$ cat src/rtl/io_input_device.sv
// Memory-mapped key/switch input responder: 2-flop sync, debounce, sticky
// ready/overrun status and a registered interrupt request.

module io_input_group #(
  parameter int             W        = 4,
  parameter logic [W-1:0]   RST_VAL  = '0,
  parameter int             DEBOUNCE = 500000,
  parameter int             CNTBITS  = 20
) (
  input  logic         clk,
  input  logic         reset_n,
  input  logic [W-1:0] pin,
  input  logic         rd_data,
  input  logic         wr_ctrl,
  input  logic         wr_rdy,
  input  logic         wr_ovr,
  input  logic         wr_ie,
  output logic [W-1:0] stable,
  output logic         rdy,
  output logic         ovr,
  output logic         ie
);

  // The first cycle that sees sync == sync_q already holds two equal samples,
  // so the counter stops one short of DEBOUNCE-1.
  localparam logic [CNTBITS-1:0] CNT_LAST = CNTBITS'(DEBOUNCE - 2);

  logic [W-1:0]       meta, sync, sync_q;
  logic [CNTBITS-1:0] cnt;
  logic               settling, chg;

  assign settling = (sync != stable) && (sync == sync_q);
  assign chg      = settling && (cnt == CNT_LAST);

  always_ff @(posedge clk or negedge reset_n) begin
    if (!reset_n) begin
      meta   <= RST_VAL;
      sync   <= RST_VAL;
      sync_q <= RST_VAL;
    end else begin
      meta   <= pin;
      sync   <= meta;
      sync_q <= sync;
    end
  end

  always_ff @(posedge clk or negedge reset_n) begin
    if (!reset_n) begin
      cnt    <= '0;
      stable <= RST_VAL;
    end else if (chg) begin
      cnt    <= '0;
      stable <= sync;
    end else if (settling) begin
      cnt    <= cnt + 1'b1;
    end else begin
      cnt    <= '0;
    end
  end

  // A change always sets RDY; OVR only when the previous value was never read.
  always_ff @(posedge clk or negedge reset_n) begin
    if (!reset_n) begin
      rdy <= 1'b0;
      ovr <= 1'b0;
      ie  <= 1'b0;
    end else begin
      if (chg)
        rdy <= 1'b1;
      else if (rd_data || (wr_ctrl && !wr_rdy))
        rdy <= 1'b0;

      if (chg && rdy && !rd_data)
        ovr <= 1'b1;
      else if (wr_ctrl && !wr_ovr)
        ovr <= 1'b0;

      if (wr_ctrl)
        ie <= wr_ie;
    end
  end

endmodule

module io_input_device #(
  parameter int               DBITS    = 16,
  parameter int               DEBOUNCE = 500000,
  parameter int               CNTBITS  = 20,
  parameter logic [DBITS-1:0] BASE     = 16'hFFF0
) (
  input  logic             clk,
  input  logic             reset_n,
  input  logic [3:0]       KEY,
  input  logic [9:0]       SW,
  input  logic [DBITS-1:0] addr,
  input  logic             re,
  input  logic             we,
  input  logic [DBITS-1:0] wdata,
  output logic [DBITS-1:0] rdata,
  output logic             sel,
  output logic             irq
);

  typedef struct packed {
    logic [DBITS-1:0] addr;
    logic             re;
    logic             we;
    logic [DBITS-1:0] wdata;
  } bus_req_t;

  bus_req_t   req;
  logic [1:0] idx;
  logic       rd_kdata, rd_sdata, wr_kctrl, wr_sctrl;
  logic [3:0] kstable;
  logic [9:0] sstable;
  logic       krdy, kovr, kie, srdy, sovr, sie;
  logic       unused_bits;

  assign req = '{addr: addr, re: re, we: we, wdata: wdata};
  assign sel = (req.addr[15:3] == BASE[15:3]);
  assign idx = req.addr[2:1];

  assign rd_kdata = sel && req.re && (idx == 2'd0);
  assign rd_sdata = sel && req.re && (idx == 2'd1);
  assign wr_kctrl = sel && req.we && (idx == 2'd2);
  assign wr_sctrl = sel && req.we && (idx == 2'd3);

  assign unused_bits = ^{req.addr[0], req.wdata[DBITS-1:5], req.wdata[3:2]};

  io_input_group #(
    .W(4), .RST_VAL(4'hF), .DEBOUNCE(DEBOUNCE), .CNTBITS(CNTBITS)
  ) u_key (
    .clk(clk), .reset_n(reset_n), .pin(KEY),
    .rd_data(rd_kdata), .wr_ctrl(wr_kctrl),
    .wr_rdy(req.wdata[0]), .wr_ovr(req.wdata[1]), .wr_ie(req.wdata[4]),
    .stable(kstable), .rdy(krdy), .ovr(kovr), .ie(kie)
  );

  io_input_group #(
    .W(10), .RST_VAL(10'h000), .DEBOUNCE(DEBOUNCE), .CNTBITS(CNTBITS)
  ) u_sw (
    .clk(clk), .reset_n(reset_n), .pin(SW),
    .rd_data(rd_sdata), .wr_ctrl(wr_sctrl),
    .wr_rdy(req.wdata[0]), .wr_ovr(req.wdata[1]), .wr_ie(req.wdata[4]),
    .stable(sstable), .rdy(srdy), .ovr(sovr), .ie(sie)
  );

  always_comb begin
    rdata = '0;
    if (sel) begin
      unique case (idx)
        2'd0: rdata = DBITS'(kstable);
        2'd1: rdata = DBITS'(sstable);
        2'd2: rdata = DBITS'({kie, 2'b00, kovr, krdy});
        2'd3: rdata = DBITS'({sie, 2'b00, sovr, srdy});
        default: rdata = '0;
      endcase
    end
  end

  always_ff @(posedge clk or negedge reset_n) begin
    if (!reset_n) irq <= 1'b0;
    else          irq <= (kie && krdy) || (sie && srdy);
  end

endmodule

$ cat config.mk
export PLATFORM = asap7
export DESIGN_NAME = io_input_device
export DESIGN_NICKNAME = d
export VERILOG_FILES = /design/src/rtl/io_input_device.sv
export SDC_FILE = /design/constraint.sdc
export NUM_CORES = 1
export LEC_CHECK = 0
export BUFFER_PORTS_ARGS = -buffer_cell BUFx4_ASAP7_75t_R
export CORE_MARGIN = 1
export CORE_UTILIZATION = 49
export CORNER = BC
export DETAILED_ROUTE_END_ITERATION = 6
export HOLD_SLACK_MARGIN = 3.0
export PLACE_DENSITY = 0.71
export SETUP_SLACK_MARGIN = 15.0
export SYNTH_ARGS = -nofsm -noshare
export SYNTH_HDL_FRONTEND = slang
export SYNTH_SLANG_ARGS = --single-unit
$ cat constraint.sdc
# times in ps, capacitances in fF
create_clock -name clk -period 580 [get_ports clk]
set_input_delay 87 -clock clk [delete_from_list [all_inputs] [get_ports clk]]
set_output_delay 87 -clock clk [all_outputs]
set_load 1 [all_outputs]
==> results of run 1 <==
## per-stage QoR
stage               hold WS [ps]  power, uW  instance area [um^2]  instances
floorplan                   30.8        213                  73.2        524
global placement            30.9        228                  79.3        641
detailed placement          31.1        228                  79.3        641
CTS                         29.5        375                  81.2        657
global route                29.6        384                  81.2        657
finish                      28.3        372                  81.2        657
## cells by family (layout without fill, tap and decap cells)
logic type | after synthesis | after routing | synth area share
other cells | 2 | 109 | 0.00128
buf+inv | 70 | 117 | 0.0526
compound gates | 58 | 58 | 0.0987
flops | 103 | 103 | 0.570
xor+xnor | 31 | 31 | 0.0726
simple gates | 153 | 153 | 0.205
## how the worst min path moves through the flow
stage / cells after the start / end / slack, ps
after floorplan: 1 / u_key.sync[0] / 31
after global placement: 1 / u_sw.sync[2] / 31
after detailed placement: 1 / u_key.sync[0] / 31
after CTS: 1 / u_sw.sync[8] / 29
after global routing: 1 / u_sw.sync[8] / 30
final: 1 / u_key.sync[2] / 28
## layer usage
metal  vias up  GRT usage  share of wire
M4          28     0.0194          0.077
M7           -          0              0
M2        2328      0.167           0.40
M5           0     0.0271          0.028
M6           0          0              0
M1        1567          -              -
M3         199      0.139           0.50
## flip-flops by register name, summed over array words and instances (netlist names)
| register | flops |
|---|---|
| irq | 1 |
| u_key.cnt | 20 |
| u_key.ie | 1 |
| u_key.meta | 4 |
| u_key.ovr | 1 |
| u_key.rdy | 1 |
| u_key.stable | 4 |
| u_key.sync | 4 |
| u_key.sync_q | 4 |
| u_sw.cnt | 20 |
| u_sw.ie | 1 |
| u_sw.meta | 10 |
| u_sw.ovr | 1 |
| u_sw.rdy | 1 |
| u_sw.stable | 10 |
| u_sw.sync | 10 |
| u_sw.sync_q | 10 |
## layout by cell type, fill, tap and decap left out, drive strengths merged, types with 13 or more instances in the layout
cell / n
DFFASRHQN: 103
TIEHI: 103
BUF: 60
INV: 56
AND3: 35
NAND2: 30
OR3: 22
XOR2: 20
AND2: 15
AOI21: 13
OA21: 13
## area by class of cell
cell class	count	area (um^2)
multi-input combinational	242	25.8
clock buffer	13	1.37
inverter	54	2.36
tie	109	4.77
clock inverter	3	0.510
fill	695	55.5
timing repair buffer	47	4.80
tap	86	2.51
sequential	103	39.0
## power by group
part	internal (uW)	switching (uW)	total [uW]
sequential	182	4.59	186
combinational	16.4	19.8	36.2
clock	59.7	89.5	149
total	258	114	372
==> flow_summary.rst, run 1 <==
.. list-table::
   :header-rows: 1

   * - Metric
     - Value
   * - Required time of the critical path
     - 493 ps
   * - Cell taking the most area after synthesis
     - DFFASRHQNx1
   * - R2r startpoint
     - u_key.cnt[0]
   * - Cell types occupying the most area after synthesis
     - DFFASRHQNx1 57%, XOR2x2 4.7%, AND3x1 4.3%, NAND2x1 3.8%, INVx1 3.4%
   * - Length of routed wiring on M2
     - 419 um
   * - Mean routed wirelength per cell
     - 1.61 um
   * - Syn_area_per_cell
     - 0.164 um^2
   * - Gpl congestion
     - 0.561
   * - First-pass GRT wire length
     - between 1500 and 2000 um
   * - Setup slack on the worst flop-to-flop path
     - 308 ps
   * - Via count of the first global-routing pass
     - 3851
   * - # H-tree levels
     - 3
   * - Routed vias/inst
     - 6.27
   * - Sum of M3 wire segment lengths after detailed routing
     - 525 um
   * - Number of hold buffers added after cts
     - 0
   * - Place WS
     - 230 ps
   * - Total number of vias
     - 4122
   * - CTS clk-pin slew, worst paths
     - ~23 ps
   * - Number of buffers created by CTS
     - 9
   * - Final standard cell utilization of the core
     - 0.594
   * - Number of synthesized register bits
     - 103
   * - Distinct cell type count of the synthesized netlist
     - 32
   * - Die height
     - between 10 and 15 um
   * - Setup Viol. Count Final
     - 0
   * - Crit path max fanout
     - 7
   * - Kind of start point of the critical path
     - primary input
   * - M4 Wirelength
     - 81 um
   * - Clock Path Buffers
     - 2
   * - Number of buffers inserted by post-CTS setup repair
     - 0
   * - Cell breakdown of the critical path
     - BUFx4 -> AND4x1 -> AND4x1 -> AND4x1 -> AND2x2 -> NAND2x1 -> NOR2x1 -> BUFx4
   * - DIE AREA
     - approximately 190 um^2
   * - Leak
     - 0.0360 uW
   * - Fraction of layout cells with a size suffix above 1
     - 0.249
   * - Total overflow reported by the global router
     - 0
   * - Post-synthesis instance area
     - 68.5 um^2
   * - Core Footprint
     - 137 um^2
   * - Data arrival, critical path
     - 264 ps
   * - Setup WS post-layout
     - ~230 ps
   * - Count of nets after finishing
     - 616
   * - Port Buffer Count
     - 47
   * - Fmax
     - 2850 MHz
   * - Async S/R FF share, synth
     - 1.00
   * - Effective utilization at floorplan
     - 0.501
   * - Total buffers and inverters traversed by the critical path
     - 2
   * - Most instantiated flip-flop cell in the synthesis netlist
     - DFFASRHQNx1
   * - RSZ-0062 raised after global routing
     - false
   * - Minimum clock period after layout
     - 351 ps
   * - Slowest-stage cell, CP
     - AND4x1
   * - Iteration count of the initial detailed-routing pass
     - 3
   * - Worst Setup Path Type
     - primary input to output port
   * - Buffer type at the clock tree root
     - BUFx4
   * - Run status
     - completed
   * - Setup TNS after final layout
     - 0 ps
   * - Number of cells traversed by the worst register-to-register path
     - 6
   * - Placement Rows
     - 43
   * - Residual DRC
     - 0
   * - CTS sink cnt
     - 103
   * - Ports
     - 68
   * - Share of the yosys chip area belonging to registers
     - 0.570
   * - Layout area overhead
     - 18.4%
   * - Kind of cell adding the most delay to the critical path
     - simple AND/OR/NAND/NOR gates
   * - Reg-to-reg critical path endpoint
     - u_key.cnt[19]
   * - Maximum vdd ir drop
     - 2.25 mV
   * - Cell repeated most along the worst path
     - AND4x1
   * - Later-pin clock latency in the skew report
     - 50 ps
   * - Clock Skews
     - ~3.8 ps
   * - Maximum number of pins on one net before global-route repair
     - 104
   * - Post-CTS sizing
     - 0
   * - Residual antenna-violating net count after detailed routing
     - 0
   * - Min-Delay Path Class
     - flop to flop
   * - Portion of the clock cycle consumed by the worst path in the final layout
     - 0.605
   * - Final Hold Viols
     - 0
   * - Crit-path max cell delay
     - 35 ps
   * - Share of the synthesized area in the top cell type
     - 0.570
   * - Width of the die
     - 13.8 um
   * - Number of cells on the critical path
     - 8
   * - Hold path startpoint
     - u_key.meta[2]
   * - Total half-perimeter wirelength after legalization and detailed placement
     - 758 um
   * - Power density over cell area
     - around 4600 nW/um^2
   * - Total count of max-transition violations in the final report
     - 0
   * - Yosys warning count
     - 1
   * - Relative slew margins
     - 0.132
   * - Critical path endpoint
     - rdata[7]
   * - Number of antenna diodes
     - 0
   * - List of most frequent post-synthesis cells
     - 103 x DFFASRHQNx1, 54 x INVx1, 34 x AND3x1
   * - GRT Total Usage
     - 0.0713
   * - Most frequently used cell type in the post-synthesis netlist
     - DFFASRHQNx1
   * - DRT Wirelength
     - 1060 um
   * - Launch point of the worst path
     - addr[6]
   * - TritonCTS clock tree
     - built
   * - Slew at the pin closest to its max-slew limit
     - 278 ps
   * - Mapped Cells
     - 417
   * - Crit end category
     - output port
   * - # Max-Cap Violations
     - 0
   * - Initial drt markers
     - 134
(Power assumes the default switching activity.)
==> run 2, diff against run 1 <==
==> constraint.sdc (replaced) <==
# times in ps, capacitances in fF
create_clock -name clk -period 330 [get_ports clk]
set_input_delay 49.5 -clock clk [delete_from_list [all_inputs] [get_ports clk]]
set_output_delay 49.5 -clock clk [all_outputs]
set_load 1 [all_outputs]
==> flow_summary.rst, run 2 (same netlist as run 1, synthesis figures left out) <==
.. list-table::
   :header-rows: 1

   * - Metric
     - Value
   * - # Max-Cap Violations
     - 0
   * - Port Buffer Count
     - 47
   * - Residual antenna-violating net count after detailed routing
     - 0
   * - Mean routed wirelength per cell
     - 1.61 um
   * - DIE AREA
     - 191 um^2
   * - Commonest non-fill, non-tap cells in the layout
     - 103 x DFFASRHQNx1, 103 x TIEHIx1, 56 x BUFx4, 54 x INVx1, 34 x AND3x1
   * - Total count of max-transition violations in the final report
     - 0
   * - Register area
     - 39.0 um^2
   * - Effective utilization at floorplan
     - 0.501
   * - RSZ-0062 raised after global routing
     - false
   * - Minimum clock period after layout
     - 276 ps
   * - CTS clk-pin slew, worst paths
     - 23 ps
   * - Total half-perimeter wirelength after legalization and detailed placement
     - roughly 800 um
   * - Slew at the pin closest to its max-slew limit
     - 178 ps
   * - CTS sink cnt
     - 103
   * - Power density over cell area
     - 8130 nW/um^2
   * - Setup WS post-layout
     - 54.4 ps
   * - Relative slew margins
     - 0.445
   * - Via count of the first global-routing pass
     - 4042
   * - Fraction of layout cells with a size suffix above 1
     - 0.268
   * - # H-tree levels
     - 3
   * - Run status
     - completed
   * - Ports
     - 68
   * - Worst Setup Path Type
     - flop to flop
   * - Layout area overhead
     - 20.0%
   * - Iteration count of the initial detailed-routing pass
     - 4
   * - Number of buffers created by CTS
     - 9
   * - Clock Skews
     - 4.13 ps
   * - Maximum number of pins on one net before global-route repair
     - 84
   * - Fmax
     - 3630 MHz
   * - Worst hold path depth
     - 2
   * - Instance area at placement
     - 79.4 um^2
   * - Initial drt markers
     - 128
   * - Fill count
     - 702
   * - Final Hold Viols
     - 0
   * - Number of buffers inserted by post-CTS setup repair
     - 0
   * - Core Footprint
     - 137 um^2
   * - Setup Viol. Count Final
     - 0
   * - Crit end category
     - flop
   * - Total power
     - ~670 uW
   * - Worst-case hold slack
     - 12.4 ps
   * - Kind of start point of the critical path
     - flop
   * - Post-route cell area
     - between 80 and 90 um^2
   * - Min-Delay Path Class
     - primary input to flop
   * - Data arrival, critical path
     - 312 ps
   * - DRT Wirelength
     - 1080 um
   * - TritonCTS clock tree
     - built
   * - Crit path max fanout
     - 9
   * - Total number of vias
     - 4189
   * - Number of hold buffers added after cts
     - 14
   * - Width of the die
     - 13.8 um
   * - Gpl congestion
     - 0.558
   * - Total overflow reported by the global router
     - 0
   * - Placement Rows
     - 43
   * - Top layer reached by signal wires
     - M5
   * - Residual DRC
     - 0
   * - Sum of M3 wire segment lengths after detailed routing
     - 550 um
   * - GRT Total Usage
     - 0.0726
   * - Place WS
     - 54.8 ps
   * - Clock Path Buffers
     - 2
   * - M4 Wirelength
     - 89 um
   * - Routed vias/inst
     - 6.23
   * - Number of cells traversed by the worst register-to-register path
     - 6
   * - Buffer type at the clock tree root
     - BUFx4
   * - Area used by multi-input combinational logic
     - approximately 26 um^2
   * - Length of routed wiring on M2
     - about 410 um
   * - Die height
     - 13.8 um
   * - Number of antenna diodes
     - 0
   * - Later-pin clock latency in the skew report
     - 50 ps
   * - First-pass GRT wire length
     - 1830 um
   * - Registers with the most flip-flops
     - u_key.cnt (20), u_sw.cnt (20)
   * - Leak
     - roughly 0.037 uW
   * - Setup TNS after final layout
     - 0 ps
   * - Count of nets after finishing
     - 632
   * - Maximum vdd ir drop
     - 3.47 mV
   * - Required time of the critical path
     - about 370 ps
   * - Portion of the clock cycle consumed by the worst path in the final layout
     - 0.835
   * - Post-CTS sizing
     - 0
==> run 2: per-layer routing <==
layer / global-route usage / vias to the layer above
M5: 0.0245 / 0
M2: 0.163 / 2332
M6: 0 / 0
M1: - / 1598
M7: 0 / -
M4: 0.0208 / 30
M3: 0.148 / 229
==> run 2: final cells by class <==
cell class,instances,share of cell area
timing repair buffer,63,0.0729
tap,86,0.0305
multi-input combinational,242,0.314
clock buffer,12,0.0177
clock inverter,3,0.00355
tie,109,0.0580
inverter,54,0.0287
sequential,103,0.475
==> run 2: critical path, stage by stage, from the launching register on <==
cell and delay, ps:
DFFASRHQNx1 58, OR5x1 58, OR4x1 43, OR4x2 41
OR2x2 22, XOR2x2 24, AND2x2 14
==> run 2: power by group <==
part / internal [uW] / total, uW / switching (uW)
registers: 319 / 327 / 8.22
logic: 32.2 / 68.3 / 36.1
clock network: 117 / 273 / 156
total: 468 / 668 / 200
==> run 2: through the flow <==
| stage | utilization | std cells |
|---|---|---|
| 5_1_grt | 0.602 | 672 |
| 4_1_cts | 0.602 | 672 |
| 3_5_place_dp | 0.581 | 643 |
| 3_3_place_gp | 0.581 | 643 |
| 2_1_floorplan | - | 524 |
| 6_report | 0.602 | 672 |
==> run 2: path summary, 6_finish.rpt <==
path / slack (ps) / startpoint / to
setup / recovery: 54 / u_key.cnt[0] / u_key.cnt[19]
min in group asynchronous: 20 / reset_n / irq
max in group asynchronous: 208 / reset_n / u_sw.cnt[0]
hold / removal: 12 / SW[2] / u_sw.meta[2]
setup reg to reg: 54 / u_key.cnt[0] / u_key.cnt[19]
hold reg to reg: 28 / u_sw.meta[8] / u_sw.sync[8]
